### src/rtl/consumer_pipe.sv
// consumer_pipe: C2F chunk consumer with a pipelined buffer read, a 64-bit
// add/XOR checksum and a programmable minimum dwell before the dtAck_out pulse.
// Optional build macro: CONSUMER_CHUNK_COUNT_EN adds chunkCount_out[31:0].
//
// state   | meaning
// S_IDLE  | waiting for wrIndex_in != rdIndex_in with a non-zero dwell
// S_ISSUE | presenting offsets 1..CHUNK_QWS-1 to the buffer RAM
// S_DRAIN | waiting for the last in-flight beat to be accumulated
// S_WAIT  | counting down the remaining dwell
// S_ACK   | dtAck_out high for this single cycle
module consumer_pipe #(
    parameter int CHUNK_QWS  = 16,
    parameter int IDX_W      = 2,
    parameter int RD_LATENCY = 1,
    localparam int OFF_W     = $clog2(CHUNK_QWS)
) (
    input  logic              sysClk_in,
    input  logic              sysRstN_in,
    input  logic [IDX_W-1:0]  wrIndex_in,
    input  logic [IDX_W-1:0]  rdIndex_in,
    output logic              dtAck_out,
    output logic [OFF_W-1:0]  rdOffset_out,
    input  logic [63:0]       rdData_in,
    output logic [63:0]       csData_out,
    output logic              csValid_out,
    input  logic              csReset_in,
    input  logic              csMode_in,
    input  logic [31:0]       countInit_in,
`ifdef CONSUMER_CHUNK_COUNT_EN
    output logic [31:0]       chunkCount_out,
`endif
    output logic              busy_out
);

    typedef enum logic [2:0] {
        S_IDLE  = 3'd0,
        S_ISSUE = 3'd1,
        S_DRAIN = 3'd2,
        S_WAIT  = 3'd3,
        S_ACK   = 3'd4
    } state_t;

    localparam logic [31:0]      MIN_ACK  = 32'(CHUNK_QWS + RD_LATENCY);
    localparam logic [OFF_W-1:0] LAST_OFF = OFF_W'(CHUNK_QWS - 1);

    state_t                 state_q, state_d;
    logic [OFF_W-1:0]       off_q, off_d;
    logic [31:0]            rem_q, rem_d;
    logic                   mode_q, mode_d;
    logic                   dtack_q;
    logic [63:0]            cs_q;
    logic [RD_LATENCY-1:0]  beat_v_q;
    logic [RD_LATENCY-1:0]  last_v_q;

    logic                   start;
    logic                   issue;
    logic                   issue_last;
    logic                   beat;
    logic                   last_beat;
    logic [31:0]            ack_target;

    assign start      = (state_q == S_IDLE) && (countInit_in != 32'd0) &&
                        (wrIndex_in != rdIndex_in);
    assign issue      = start || (state_q == S_ISSUE);
    assign issue_last = (state_q == S_ISSUE) && (off_q == LAST_OFF);
    assign beat       = beat_v_q[RD_LATENCY-1];
    assign last_beat  = last_v_q[RD_LATENCY-1];
    // The ack can never come before the last beat has landed.
    assign ack_target = (countInit_in > MIN_ACK) ? countInit_in : MIN_ACK;

    // Next-state, offset, dwell countdown and mode latch.
    always_comb begin
        state_d = state_q;
        off_d   = off_q;
        rem_d   = rem_q;
        mode_d  = mode_q;
        // rem_q holds (ack cycle - current cycle) while busy
        if (state_q != S_IDLE && rem_q != 32'd0) begin
            rem_d = rem_q - 32'd1;
        end
        case (state_q)
            S_IDLE: begin
                if (start) begin
                    state_d = S_ISSUE;
                    off_d   = OFF_W'(1);
                    rem_d   = ack_target - 32'd1;
                    mode_d  = csMode_in;
                end
            end
            S_ISSUE: begin
                if (off_q == LAST_OFF) begin
                    off_d   = '0;
                    state_d = S_DRAIN;
                end else begin
                    off_d = off_q + OFF_W'(1);
                end
            end
            S_DRAIN: begin
                if (last_beat) begin
                    state_d = (rem_q <= 32'd1) ? S_ACK : S_WAIT;
                end
            end
            S_WAIT: begin
                if (rem_q <= 32'd1) begin
                    state_d = S_ACK;
                end
            end
            S_ACK: begin
                state_d = S_IDLE;
            end
            default: begin
                state_d = S_IDLE;
            end
        endcase
    end

    // FSM state, offset, countdown and registered ack pulse.
    always_ff @(posedge sysClk_in or negedge sysRstN_in) begin
        if (!sysRstN_in) begin
            state_q <= S_IDLE;
            off_q   <= '0;
            rem_q   <= '0;
            mode_q  <= 1'b0;
            dtack_q <= 1'b0;
        end else begin
            state_q <= state_d;
            off_q   <= off_d;
            rem_q   <= rem_d;
            mode_q  <= mode_d;
            dtack_q <= (state_d == S_ACK);
        end
    end

    // Beat pipe: tracks which RAM responses belong to the current chunk.
    always_ff @(posedge sysClk_in or negedge sysRstN_in) begin
        if (!sysRstN_in) begin
            beat_v_q <= '0;
            last_v_q <= '0;
        end else begin
            beat_v_q[0] <= issue;
            last_v_q[0] <= issue_last;
            for (int i = 1; i < RD_LATENCY; i++) begin
                beat_v_q[i] <= beat_v_q[i-1];
                last_v_q[i] <= last_v_q[i-1];
            end
        end
    end

    // Checksum accumulator; a clear drops any beat landing in the same cycle.
    always_ff @(posedge sysClk_in or negedge sysRstN_in) begin
        if (!sysRstN_in) begin
            cs_q <= '0;
        end else if (csReset_in) begin
            cs_q <= '0;
        end else if (beat) begin
            cs_q <= mode_q ? (cs_q ^ rdData_in) : (cs_q + rdData_in);
        end
    end

`ifdef CONSUMER_CHUNK_COUNT_EN
    logic [31:0] chunk_cnt_q;

    // Consumed-chunk counter, bumped the cycle after each ack.
    always_ff @(posedge sysClk_in or negedge sysRstN_in) begin
        if (!sysRstN_in) begin
            chunk_cnt_q <= '0;
        end else if (csReset_in) begin
            chunk_cnt_q <= '0;
        end else if (dtack_q) begin
            chunk_cnt_q <= chunk_cnt_q + 32'd1;
        end
    end

    assign chunkCount_out = chunk_cnt_q;
`endif

    assign dtAck_out    = dtack_q;
    assign rdOffset_out = off_q;
    assign csData_out   = cs_q;
    assign busy_out     = (state_q != S_IDLE);
    assign csValid_out  = (state_q == S_IDLE) && (wrIndex_in == rdIndex_in);

endmodule

### config.mk
export PLATFORM = asap7
export DESIGN_NAME = consumer_pipe
export DESIGN_NICKNAME = d
export VERILOG_FILES = /design/src/rtl/consumer_pipe.sv
export SDC_FILE = /design/constraint.sdc
export NUM_CORES = 1
export LEC_CHECK = 0
export ABC_AREA = 1
export BUFFER_PORTS_ARGS = -buffer_cell BUFx4_ASAP7_75t_R
export CAP_MARGIN = 20
export CELL_PAD_IN_SITES_DETAIL_PLACEMENT = 1
export CELL_PAD_IN_SITES_GLOBAL_PLACEMENT = 1
export CORE_ASPECT_RATIO = 1.2
export CORE_MARGIN = 2.5
export CORE_UTILIZATION = 51
export CORNER = BC
export DETAILED_ROUTE_END_ITERATION = 8
export PLACE_DENSITY_LB_ADDON = 0.1
export SYNTH_ARGS = -nofsm -noshare
export SYNTH_HDL_FRONTEND = slang
export SYNTH_SLANG_ARGS = --single-unit
export TNS_END_PERCENT = 100
### constraint.sdc
# times in ps, capacitances in fF
create_clock -name sysClk_in -period 450 [get_ports sysClk_in]
set_input_delay 45 -clock sysClk_in [delete_from_list [all_inputs] [get_ports sysClk_in]]
set_output_delay 45 -clock sysClk_in [all_outputs]
set_load 2 [all_outputs]
==> results.toml, run 1 <==
[worst_setup_path]
r2r_slack_ps = 157
end_kind = "flop"
arrival_ps = 327
required_ps = 485
cp_top_family = "compound AO/OA/AOI/OAI gates"
worst-path-buf-inv = 3
max_stage_delay_ps = 58
cpMaxStageDelayCell = "DFFASRHQNx1"
crit_path_start_kind = "flop"
crit_type = "reg2reg"
path_cells = "INVx1 -> FAx1 -> INVx1 -> AOI21x1 -> INVx1 -> NAND3x1 -> AOI21x1 -> AOI21x1 -> NOR2x1 -> OAI21x1 -> NAND2x1 -> OAI21x1"
crit_fanout = 5

[grt]
grt_max_degree = 92
grt_pass1_wl_mm = 8.22
track_usage_pct = 10.5
overflow = 0
grt_pass1_vias = 15141

[layout]
fillers = 3117
regArea_um2 = 40.6
multi_input_area_um2 = 144
areaGrowthSynthToFinish_pct = 14.5
diodes = 0
layout-drive-gt1-share_pct = 25.5
final_nets = 2114

[clock_network]
htreeDepth = 3
cts_tree = "built"
cts.sink_count = 107
numCtsBuffers = 9
cts_hold_buf = 0
clkSlewWorstSetupHoldPaths_ps = 17
cts_setup_buffers = 0
root_buffer = "BUFx8"
clk_latency_ps = 49
clockBufferDepth = 2
cts_resized = 0

[pwr]
p_comb_share_pct = 28.5
p_sw_share_pct = 39.4
p_seq_share_pct = 32.5
vdd_ir_drop_max_uv = 1840
power_switching_mw = 0.263
internal_power_mw = 0.404
power_density_nw_per_um2 = 2940
power_frac_clock_pct = 39.0
power.leakage_nw = 146

[sta]
max_freq_mhz = 3420
hold_viol_final = 0
slew_viol_final = 0
rsz0062_at_grt = "false"
fin_worst_skew_ps = 5.26
finalCriticalPeriod_ps = 293
setup_viol = 0
fin_crit_sh_pct = 65.1
fin_tns_setup_ps = 0
tightest_slew_ps = 285
worst_slack_ps = 157
slew_headroom_pct = 11.0

[min_path]
hp-class = "in2async"

[route]
wl_per_cell_um = 2.47
viasPerCell = 7.11
ant_nets = 0
wirelength_mm = 5.38
firstDrtPassIters = 5
m2Wirelength_mm = 1.82
dr.max_layer_used = "M7"
drt_iter0_drc = 187
wl_m4_um = 486
wl_m3_mm = 2.87
via_count = 15435
route.detailed.drc = 0

[floorplan]
core_area_um2 = 382
die_x_um = 23.0
ios = 175
die_h_um = 26.6
die_area_um2 = 613
start_util_pct = 52.0
row_count = 79

[synthesis]
synth_warnings = 1
synth-async-reset-ratio_pct = 100
yosysSeqAreaShare_pct = 20.4
ys_seq_elements = 107
syn_area_um2 = 199
syn_area_per_cell_um2 = 0.114
synth_flop_cell = "DFFASRHQNx1"
synthTopCellsByArea = "DFFASRHQNx1 (20%), OAI21x1 (12%), NAND2x1 (12%), AOI21x1 (11%), NOR2x1 (8.5%)"
ys_types = 46
synth_top_cell_by_area = "DFFASRHQNx1"
synth_top_area_share_pct = 20.4
syn_inst = 1736

[placed_design]
pre_cts_slack_ps = 157
io_buffers = 174
dp_hpwl_mm = 4.63
finalWeightedCongestion = 0.588

[outcome]
status = "complete, no violations"

[run]
max-cap-violations = 0
placed cells by master, fill, tap and decap left out, types with 36 or more instances in the layout:
cell type    count
AOI21x1        186
AND2x2         102
AO21x1          63
OAI21x1        207
INVx1          253
AND3x1          36
NAND2x1        265
XOR2x2          83
TIEHIx1        107
XNOR2x2         51
NOR2x1         194
BUFx4          174
DFFASRHQNx1    107
state kept, by name (all words and copies together), names as in the netlist:
signal	count
csData_out	64
rem_q	32
rdOffset_out	4
state_q	3
beat	1
dtAck_out	1
last_beat	1
mode_q	1
cell usage after synthesis (all sizes together) (13+ instances only):
| cell | count |
|---|---|
| AND2 | 105 |
| AND3 | 40 |
| AND4 | 14 |
| AO21 | 64 |
| AO22 | 21 |
| AOI21 | 186 |
| BUF | 26 |
| DFFASRHQN | 107 |
| INV | 271 |
| NAND2 | 270 |
| NOR2 | 199 |
| OA21 | 21 |
| OAI21 | 207 |
| OR2 | 13 |
| XNOR2 | 54 |
| XOR2 | 86 |
layout make-up:
| class | instances | area share (%) |
|---|---|---|
| Clock buffer | 9 | 0.692 |
| Tie cell | 107 | 2.06 |
| Inverter | 271 | 5.33 |
| Timing Repair Buffer | 182 | 8.24 |
| Tap cell | 158 | 2.02 |
| Clock inverter | 7 | 0.609 |
| Multi-Input combinational cell | 1331 | 63.2 |
| Sequential cell | 107 | 17.8 |
logic make-up after synthesis:
group / Yosys count / share of synthesized area (%)
fa+ha+maj: 4 / 0.301
simple gates: 666 / 30.8
xor+xnor: 140 / 11.3
buf+inv: 297 / 7.15
flops: 107 / 20.4
compound gates: 521 / 30.0
other cells: 1 / 0.0220
final timing paths:
path,endpoint,from,cells past startpoint
worst max-delay path,csData_out[52]$_DFFE_PN0P_,csData_out[1]$_DFFE_PN0P_,12
worst min-delay path,csData_out[8]$_DFFE_PN0P_,sysRstN_in,1
worst max register to register,csData_out[52]$_DFFE_PN0P_,csData_out[1]$_DFFE_PN0P_,12
worst min register to register,csData_out[21]$_DFFE_PN0P_,csData_out[21]$_DFFE_PN0P_,1
max in group asynchronous,csData_out[39]$_DFFE_PN0P_,sysRstN_in,1
min in group sysClk_in,rem_q[21]$_DFF_PN0_,countInit_in[21],3
power by group through the flow:
| stage | sequential, mW | combinational, mW | clock, mW |
|---|---|---|---|
| floorplan | 0.223 | 0.126 | 0 |
| finish | 0.217 | 0.191 | 0.261 |
| global route | 0.217 | 0.199 | 0.276 |
| detailed placement | 0.223 | 0.190 | 0 |
| global placement | 0.223 | 0.188 | 0 |
| CTS | 0.217 | 0.191 | 0.264 |
layer usage:
layer	vias to the layer above	GRT usage, %
M7	-	0
M6	2	0
M5	4	3.06
M4	133	3.36
M3	640	23.8
M2	8643	20.5
M1	6013	-
metrics by stage:
stage | instances | hold WS, ps | area [um^2] | power [mW] | util (%)
finish | 2172 | 10.9 | 228 | 0.668 | 59.5
global route | 2172 | 10.5 | 228 | 0.691 | 59.5
CTS | 2171 | 10.3 | 227 | 0.671 | 59.4
detailed placement | 2155 | 43.5 | 224 | 0.413 | 58.7
global placement | 2154 | 42.8 | 224 | 0.411 | 58.6
floorplan | 1842 | 28.1 | 203 | 0.349 | -
(Power assumes the default switching activity.)
==> run 2, diff against run 1 <==
--- a/config.mk
+++ b/config.mk
@@ -5,14 +5,14 @@
 export SDC_FILE = /design/constraint.sdc
 export NUM_CORES = 1
 export LEC_CHECK = 0
-export ABC_AREA = 1
+export ABC_AREA = 0
 export BUFFER_PORTS_ARGS = -buffer_cell BUFx4_ASAP7_75t_R
 export CAP_MARGIN = 20
 export CELL_PAD_IN_SITES_DETAIL_PLACEMENT = 1
 export CELL_PAD_IN_SITES_GLOBAL_PLACEMENT = 1
 export CORE_ASPECT_RATIO = 1.2
 export CORE_MARGIN = 2.5
-export CORE_UTILIZATION = 51
+export CORE_UTILIZATION = 43
 export CORNER = BC
 export DETAILED_ROUTE_END_ITERATION = 8
 export PLACE_DENSITY_LB_ADDON = 0.1
==> constraint.sdc (replaced) <==
# times in ps, capacitances in fF
create_clock -name sysClk_in -period 237 [get_ports sysClk_in]
set_input_delay 23.7 -clock sysClk_in [delete_from_list [all_inputs] [get_ports sysClk_in]]
set_output_delay 23.7 -clock sysClk_in [all_outputs]
set_load 2 [all_outputs]
==> run 2 against run 1 <==
Effect of this change:
- the flow now finishes with violations (setup timing)
- clock power grew 110%
- count of clock-buffer cells in the layout did not move
- register-to-register slack worse by 240 ps
- area after synthesis shrank 5.0%
- via count is 19% higher
- non-clock buffer count is 478 higher
- critical path type unchanged
- critical endpoint is now csData_out[50]$_DFFE_PN0P_
- largest cell class unchanged
==> results.toml, run 2 <==
[synthesis]
ys_seq_elements = 107
yosysMostFrequentCell = "AND2x2"
syn_inst = 1543
synth_commonest_cells = "AND2x2 (181), AND3x1 (146), XNOR2x2 (118), DFFASRHQNx1 (107), AO21x1 (102)"
synth_flop_cell = "DFFASRHQNx1"
ys_types = 53
synth_top_area_share_pct = 21.5
synth-async-reset-ratio_pct = 100
syn_area_per_cell_um2 = 0.122
yosysSeqAreaShare_pct = 21.5
synth_warnings = 1
syn_area_um2 = 189
synth_top_cell_by_area = "DFFASRHQNx1"
synthTopCellsByArea = "DFFASRHQNx1 (21%), XNOR2x2 (10%), AND2x2 (8.4%), AND3x1 (6.8%), OA21x2 (5.3%)"

[placed_design]
postPlaceCellArea_um2 = 253
dp_hpwl_mm = 5.26
pre_cts_slack_ps = -86.2
io_buffers = 174
finalWeightedCongestion = 0.614

[pwr]
p_comb_share_pct = 38.7
power.leakage_nw = 203
finalPower_mw = 1.75
p_seq_share_pct = 30.2
power_frac_clock_pct = 31.1
p_sw_share_pct = 38.4
vdd_ir_drop_max_uv = 6020
power_switching_mw = 0.672
internal_power_mw = 1.08
power_density_nw_per_um2 = 6640

[grt]
track_usage_pct = 11.0
grt_pass1_vias = 17725
overflow = 0
grt_pass1_wl_mm = 9.55
grt_max_degree = 52

[outcome]
status = "finished, violations left"
violations = "setup timing"

[clock_network]
root_buffer = "BUFx8"
cts.sink_count = 107
cts_tree = "built"
clk_latency_ps = 49
numCtsBuffers = 9
htreeDepth = 3
clockBufferDepth = 2
clkSlewWorstSetupHoldPaths_ps = 19

[worst_setup_path]
arrival_ps = 367
required_ps = 280
crit_fanout = 3
crit_path_start_kind = "flop"
crit_type = "reg2reg"
end_kind = "flop"

[floorplan]
die_x_um = 24.1
row_count = 84
die_h_um = 28.0
start_util_pct = 43.7
ios = 175
core_area_um2 = 432
die_area_um2 = 674

[route]
firstDrtPassIters = 4
wl_per_cell_um = 2.61
wirelength_mm = 6.37
via_count = 18431
drt_iter0_drc = 380
ant_nets = 0
route.detailed.drc = 0
viasPerCell = 7.56

[sta]
finalCriticalPeriod_ps = 325
fin_worst_skew_ps = 4.58
setup_viol = 83
hold_viol_final = 0
tightest_slew_ps = 138
max_freq_mhz = 3080
fin_tns_setup_ps = -3336
slew_viol_final = 0
fin_crit_sh_pct = 137
slew_headroom_pct = 56.9
fin_hold_ws_ps = 3.34
worst_slack_ps = -87.5
rsz0062_at_grt = "true"

[layout]
final_cell_area_um2 = 263
areaGrowthSynthToFinish_pct = 39.3
final_common_cell = "BUFx3"
diodes = 0
mostFrequentLayoutCells = "BUFx3 (455), BUFx4 (168), AND2x2 (164), AND3x1 (138), XNOR2x2 (118)"
final_nets = 2370
layout-drive-gt1-share_pct = 58.7
largest_register_ffs = 64

[run]
max-cap-violations = 0

[min_path]
hp-class = "in2async"
[run 2: cell families (layout without fill, tap and decap cells)]
| kind of cell | after synthesis | count (layout) | synth area share (%) |
|---|---|---|---|
| simple gates | 640 | 640 | 31.0 |
| xor+xnor | 136 | 136 | 11.6 |
| other cells | 1 | 107 | 0.0232 |
| fa+ha+maj | 15 | 15 | 1.08 |
| buf+inv | 170 | 790 | 5.20 |
| compound gates | 474 | 475 | 29.6 |
| flops | 107 | 107 | 21.5 |
[run 2: through the flow]
step | util, % | std cells
floorplan | - | 1649
global placement | 58.5 | 2377
detailed placement | 58.5 | 2377
CTS | 60.4 | 2424
global route | 60.8 | 2438
finish | 60.8 | 2438
[run 2: metal layers]
layer | wire (um) | track usage [%] | part of all wire [%]
M2 | 2140 | 21.8 | 34
M3 | 3420 | 24.7 | 54
M4 | 575 | 2.96 | 9.0
M5 | 234 | 3.10 | 3.7
M6 | 0 | 0 | 0
M7 | 0 | 0 | 0
[run 2: cell type report]
class / count / area, um^2
fillers: 3466 / 169
multi-input cells: 1266 / 142
repair buffers: 660 / 62.1
flip-flops and latches: 107 / 40.6
inverters: 114 / 5.51
well taps: 168 / 4.90
tie cells: 107 / 4.68
clock inverters: 7 / 2.14
clock buffers: 9 / 1.57
[run 2: what timing repair did]
| action | 4_1_cts | 5_1_grt |
|---|---|---|
| resized for setup | 32 | 21 |
| hold endpoints to repair | 32 | 0 |
| gates cloned | 0 | 1 |
| hold buffers | 1 | 0 |
| pin swaps | 128 | 84 |
| endpoints found under the setup margin | 86 | 90 |
| setup buffers | 32 | 18 |
[run 2: worst paths after layout]
check | startpoint | end | slack, ps | depth (start not counted)
worst max-delay path | csData_out[0]$_DFFE_PN0P_ | csData_out[50]$_DFFE_PN0P_ | -88 | 13
worst min-delay path | sysRstN_in | csData_out[31]$_DFFE_PN0P_ | 3 | 2
worst max register to register | csData_out[0]$_DFFE_PN0P_ | csData_out[50]$_DFFE_PN0P_ | -88 | 13
worst min register to register | last_beat$_DFF_PN0_ | state_q[2]$_DFF_PN0_ | 53 | 2
max in group asynchronous | sysRstN_in | rem_q[10]$_DFF_PN0_ | 153 | 3
min in group sysClk_in | csMode_in | mode_q$_DFFE_PN0P_ | 5 | 3
[run 2: power by group through the flow]
stage	combinational, mW	clock (mW)	sequential, mW
2_1_floorplan	0.349	0	0.557
4_1_cts	0.670	0.546	0.528
3_3_place_gp	0.649	0	0.537
3_5_place_dp	0.657	0	0.538
6_report	0.677	0.543	0.528
5_1_grt	0.703	0.568	0.530
[run 2: worst max-delay path: stages (launching register included)]
cell,delay [ps]
DFFASRHQNx1,46
INVx2,8
AND2x4,14
FAx1,14
INVx1,12
MAJx2,22
OA211x2,23
OA211x2,24
OR4x2,33
AND3x1,13
OR4x1,28
OA211x2,29
OA211x2,27
OR3x2,24
==> run 3, diff against run 2 <==
--- a/config.mk
+++ b/config.mk
@@ -5,9 +5,9 @@
 export SDC_FILE = /design/constraint.sdc
 export NUM_CORES = 1
 export LEC_CHECK = 0
-export ABC_AREA = 0
+export ABC_AREA = 1
 export BUFFER_PORTS_ARGS = -buffer_cell BUFx4_ASAP7_75t_R
-export CAP_MARGIN = 20
+export CAP_MARGIN = 25
 export CELL_PAD_IN_SITES_DETAIL_PLACEMENT = 1
 export CELL_PAD_IN_SITES_GLOBAL_PLACEMENT = 1
 export CORE_ASPECT_RATIO = 1.2
==> run 3 against run 2 <==
Effect of this change:
- the flow still finishes with violations (setup timing)
- maximum frequency grew 26%
- count of clock-buffer cells in the layout is the same
- register-to-register slack gained 66 ps
- core utilization shrank 2.0 points
- via count shrank 7.0%
- power shrank 21%
- non-clock buffer count shrank 114
- largest cell class unchanged
- largest power group is now clock
- highest routed layer unchanged
==> results.toml, run 3 (synthesized netlist as in run 1, its figures left out) <==
[clock_network]
htreeDepth = 3
clk_latency_ps = 48
numCtsBuffers = 9
cts.sink_count = 107
cts_tree = "built"
clkSlewWorstSetupHoldPaths_ps = 18
root_buffer = "BUFx8"
clockBufferDepth = 2

[placed_design]
io_buffers = 174
finalWeightedCongestion = 0.596
pre_cts_slack_ps = -21.9
dp_hpwl_mm = 5.27
dp_cells = 2452
postPlaceCellArea_um2 = 251

[route]
ant_nets = 0
drt_iter0_drc = 104
wl_m4_um = 523
m2Wirelength_mm = 2.11
wl_m3_mm = 3.32
wirelength_mm = 6.16
wl_per_cell_um = 2.42
viasPerCell = 6.72
via_count = 17134
route.detailed.drc = 0
firstDrtPassIters = 3
dr.max_layer_used = "M5"

[floorplan]
die_area_um2 = 703
row_count = 86
start_util_pct = 43.8
core_area_um2 = 454
die_x_um = 24.6
ios = 175
die_h_um = 28.5

[pwr]
power.leakage_nw = 194
power_frac_clock_pct = 36.4
p_sw_share_pct = 39.4
power_switching_mw = 0.543
p_seq_share_pct = 29.9
vdd_ir_drop_max_uv = 3330
internal_power_mw = 0.834
power_density_nw_per_um2 = 5150
p_comb_share_pct = 33.7
finalPower_mw = 1.38

[worst_setup_path]
crit_type = "reg2reg"
cpMaxStageDelayCell = "DFFASRHQNx1"
timing.rr.end = "csData_out[44]$_DFFE_PN0P_"
crit_path_start_kind = "flop"
path_cells = "XOR2x2 -> INVx2 -> NAND2x2 -> NOR2x1 -> BUFx3 -> AOI21x1 -> OAI21x1 -> OAI21x1 -> BUFx3 -> OAI21x1 -> XOR2x2 -> OAI21x1"
required_ps = 270
end_kind = "flop"
path_common_cell = "OAI21x1"
r2r_start = "csData_out[26]$_DFFE_PN0P_"
max_stage_delay_ps = 54
arrival_ps = 291
crit_fanout = 3
r2r_slack_ps = -21
rr_worst_depth = 12

[sta]
tightest_slew_ps = 207
slew_viol_final = 0
hold_viol_final = 0
fin_crit_sh_pct = 109
max_freq_mhz = 3870
rsz0062_at_grt = "true"
slew_headroom_pct = 35.3
finalCriticalPeriod_ps = 258
fin_worst_skew_ps = 4.45
worst_slack_ps = -21.2
setup_viol = 49
fin_tns_setup_ps = -474

[outcome]
violations = "setup timing"
status = "finished, violations left"

[grt]
overflow = 0
track_usage_pct = 10.4
grt_pass1_vias = 16811
grt_pass1_wl_mm = 9.24
grt_max_degree = 56

[layout]
diodes = 0
largest_register_ffs = 64
mostFrequentLayoutCells = "BUFx3 (328), NAND2x1 (222), INVx1 (217), OAI21x1 (207), AOI21x1 (186)"
areaGrowthSynthToFinish_pct = 34.5
final_cell_area_um2 = 267
layoutNonFillerInstCount = 2550
final_nets = 2478
layout-drive-gt1-share_pct = 42.3
final_common_cell = "BUFx3"
fillers = 3616

[min_path]
min_to = "csData_out[0]$_DFFE_PN0P_"
worstHoldStart = "rdData_in[0]"
hp-class = "in2reg"
min_path_cells = 3

[run]
max-cap-violations = 0
[run 3: area by class of cell]
cell class                 instances  area, um^2  share of cell area, %
inverter                         271        12.7                   4.76
sequential                       107        40.6                   15.2
clock inverter                     7        1.40                  0.524
clock buffer                       9        1.57                  0.589
tie                              107        4.68                   1.75
tap                              172        5.02                   1.88
multi-input combinational       1331         149                   55.9
timing repair buffer             546        52.0                   19.4
[run 3: routing by layer]
| layer | GRT usage, % | up-vias |
|---|---|---|
| M1 | - | 6741 |
| M4 | 2.93 | 127 |
| M2 | 20.6 | 9539 |
| M7 | 0 | - |
| M6 | 0 | 0 |
| M3 | 23.6 | 727 |
| M5 | 2.74 | 0 |
[run 3: worst max-delay path by stage]
stage | startpoint | endpoint | slack (ps) | cells past startpoint
5_1_grt | csData_out[7]$_DFFE_PN0P_ | csData_out[52]$_DFFE_PN0P_ | -27 | 11
3_5_place_dp | csData_out[22]$_DFFE_PN0P_ | csData_out[61]$_DFFE_PN0P_ | -22 | 11
3_3_place_gp | csData_out[26]$_DFFE_PN0P_ | csData_out[60]$_DFFE_PN0P_ | -21 | 12
6_report | csData_out[26]$_DFFE_PN0P_ | csData_out[44]$_DFFE_PN0P_ | -21 | 12
4_1_cts | csData_out[26]$_DFFE_PN0P_ | csData_out[60]$_DFFE_PN0P_ | -18 | 12
2_1_floorplan | csData_out[1]$_DFFE_PN0P_ | csData_out[52]$_DFFE_PN0P_ | -15 | 12
[run 3: repair_timing]
item / CTS / global route
gates resized for setup: 105 / 37
hold buffers: 12 / 0
endpoints found under the setup margin: 49 / 55
hold endpoints to repair: 13 / 0
pin swaps: 152 / 84
setup buffers: 43 / 29
[run 3: metrics by stage]
stage / hold slack [ps] / util, %
after detailed placement: 41.2 / 55.2
final: 3.98 / 58.9
after floorplan: 6.80 / -
after CTS: 0.0842 / 58.0
after global routing: 0.800 / 58.9
after global placement: 39.7 / 55.2
[run 3: critical path, delay by kind of cell (launching register included)]
family | cells | cell delay [ps]
flip-flops | 1 | 54
AND/OR/NAND/NOR | 2 | 24
XOR/XNOR | 2 | 57
AO/OA/AOI/OAI | 5 | 60
buffers and inverters | 3 | 44
[run 3: power by group through the flow]
stage / Combinational, mW / Clock (mW) / Sequential (mW)
after floorplan: 0.240 / 0 / 0.423
after CTS: 0.456 / 0.508 / 0.411
after global routing: 0.482 / 0.528 / 0.411
after global placement: 0.418 / 0 / 0.424
final: 0.464 / 0.501 / 0.411
after detailed placement: 0.422 / 0 / 0.424
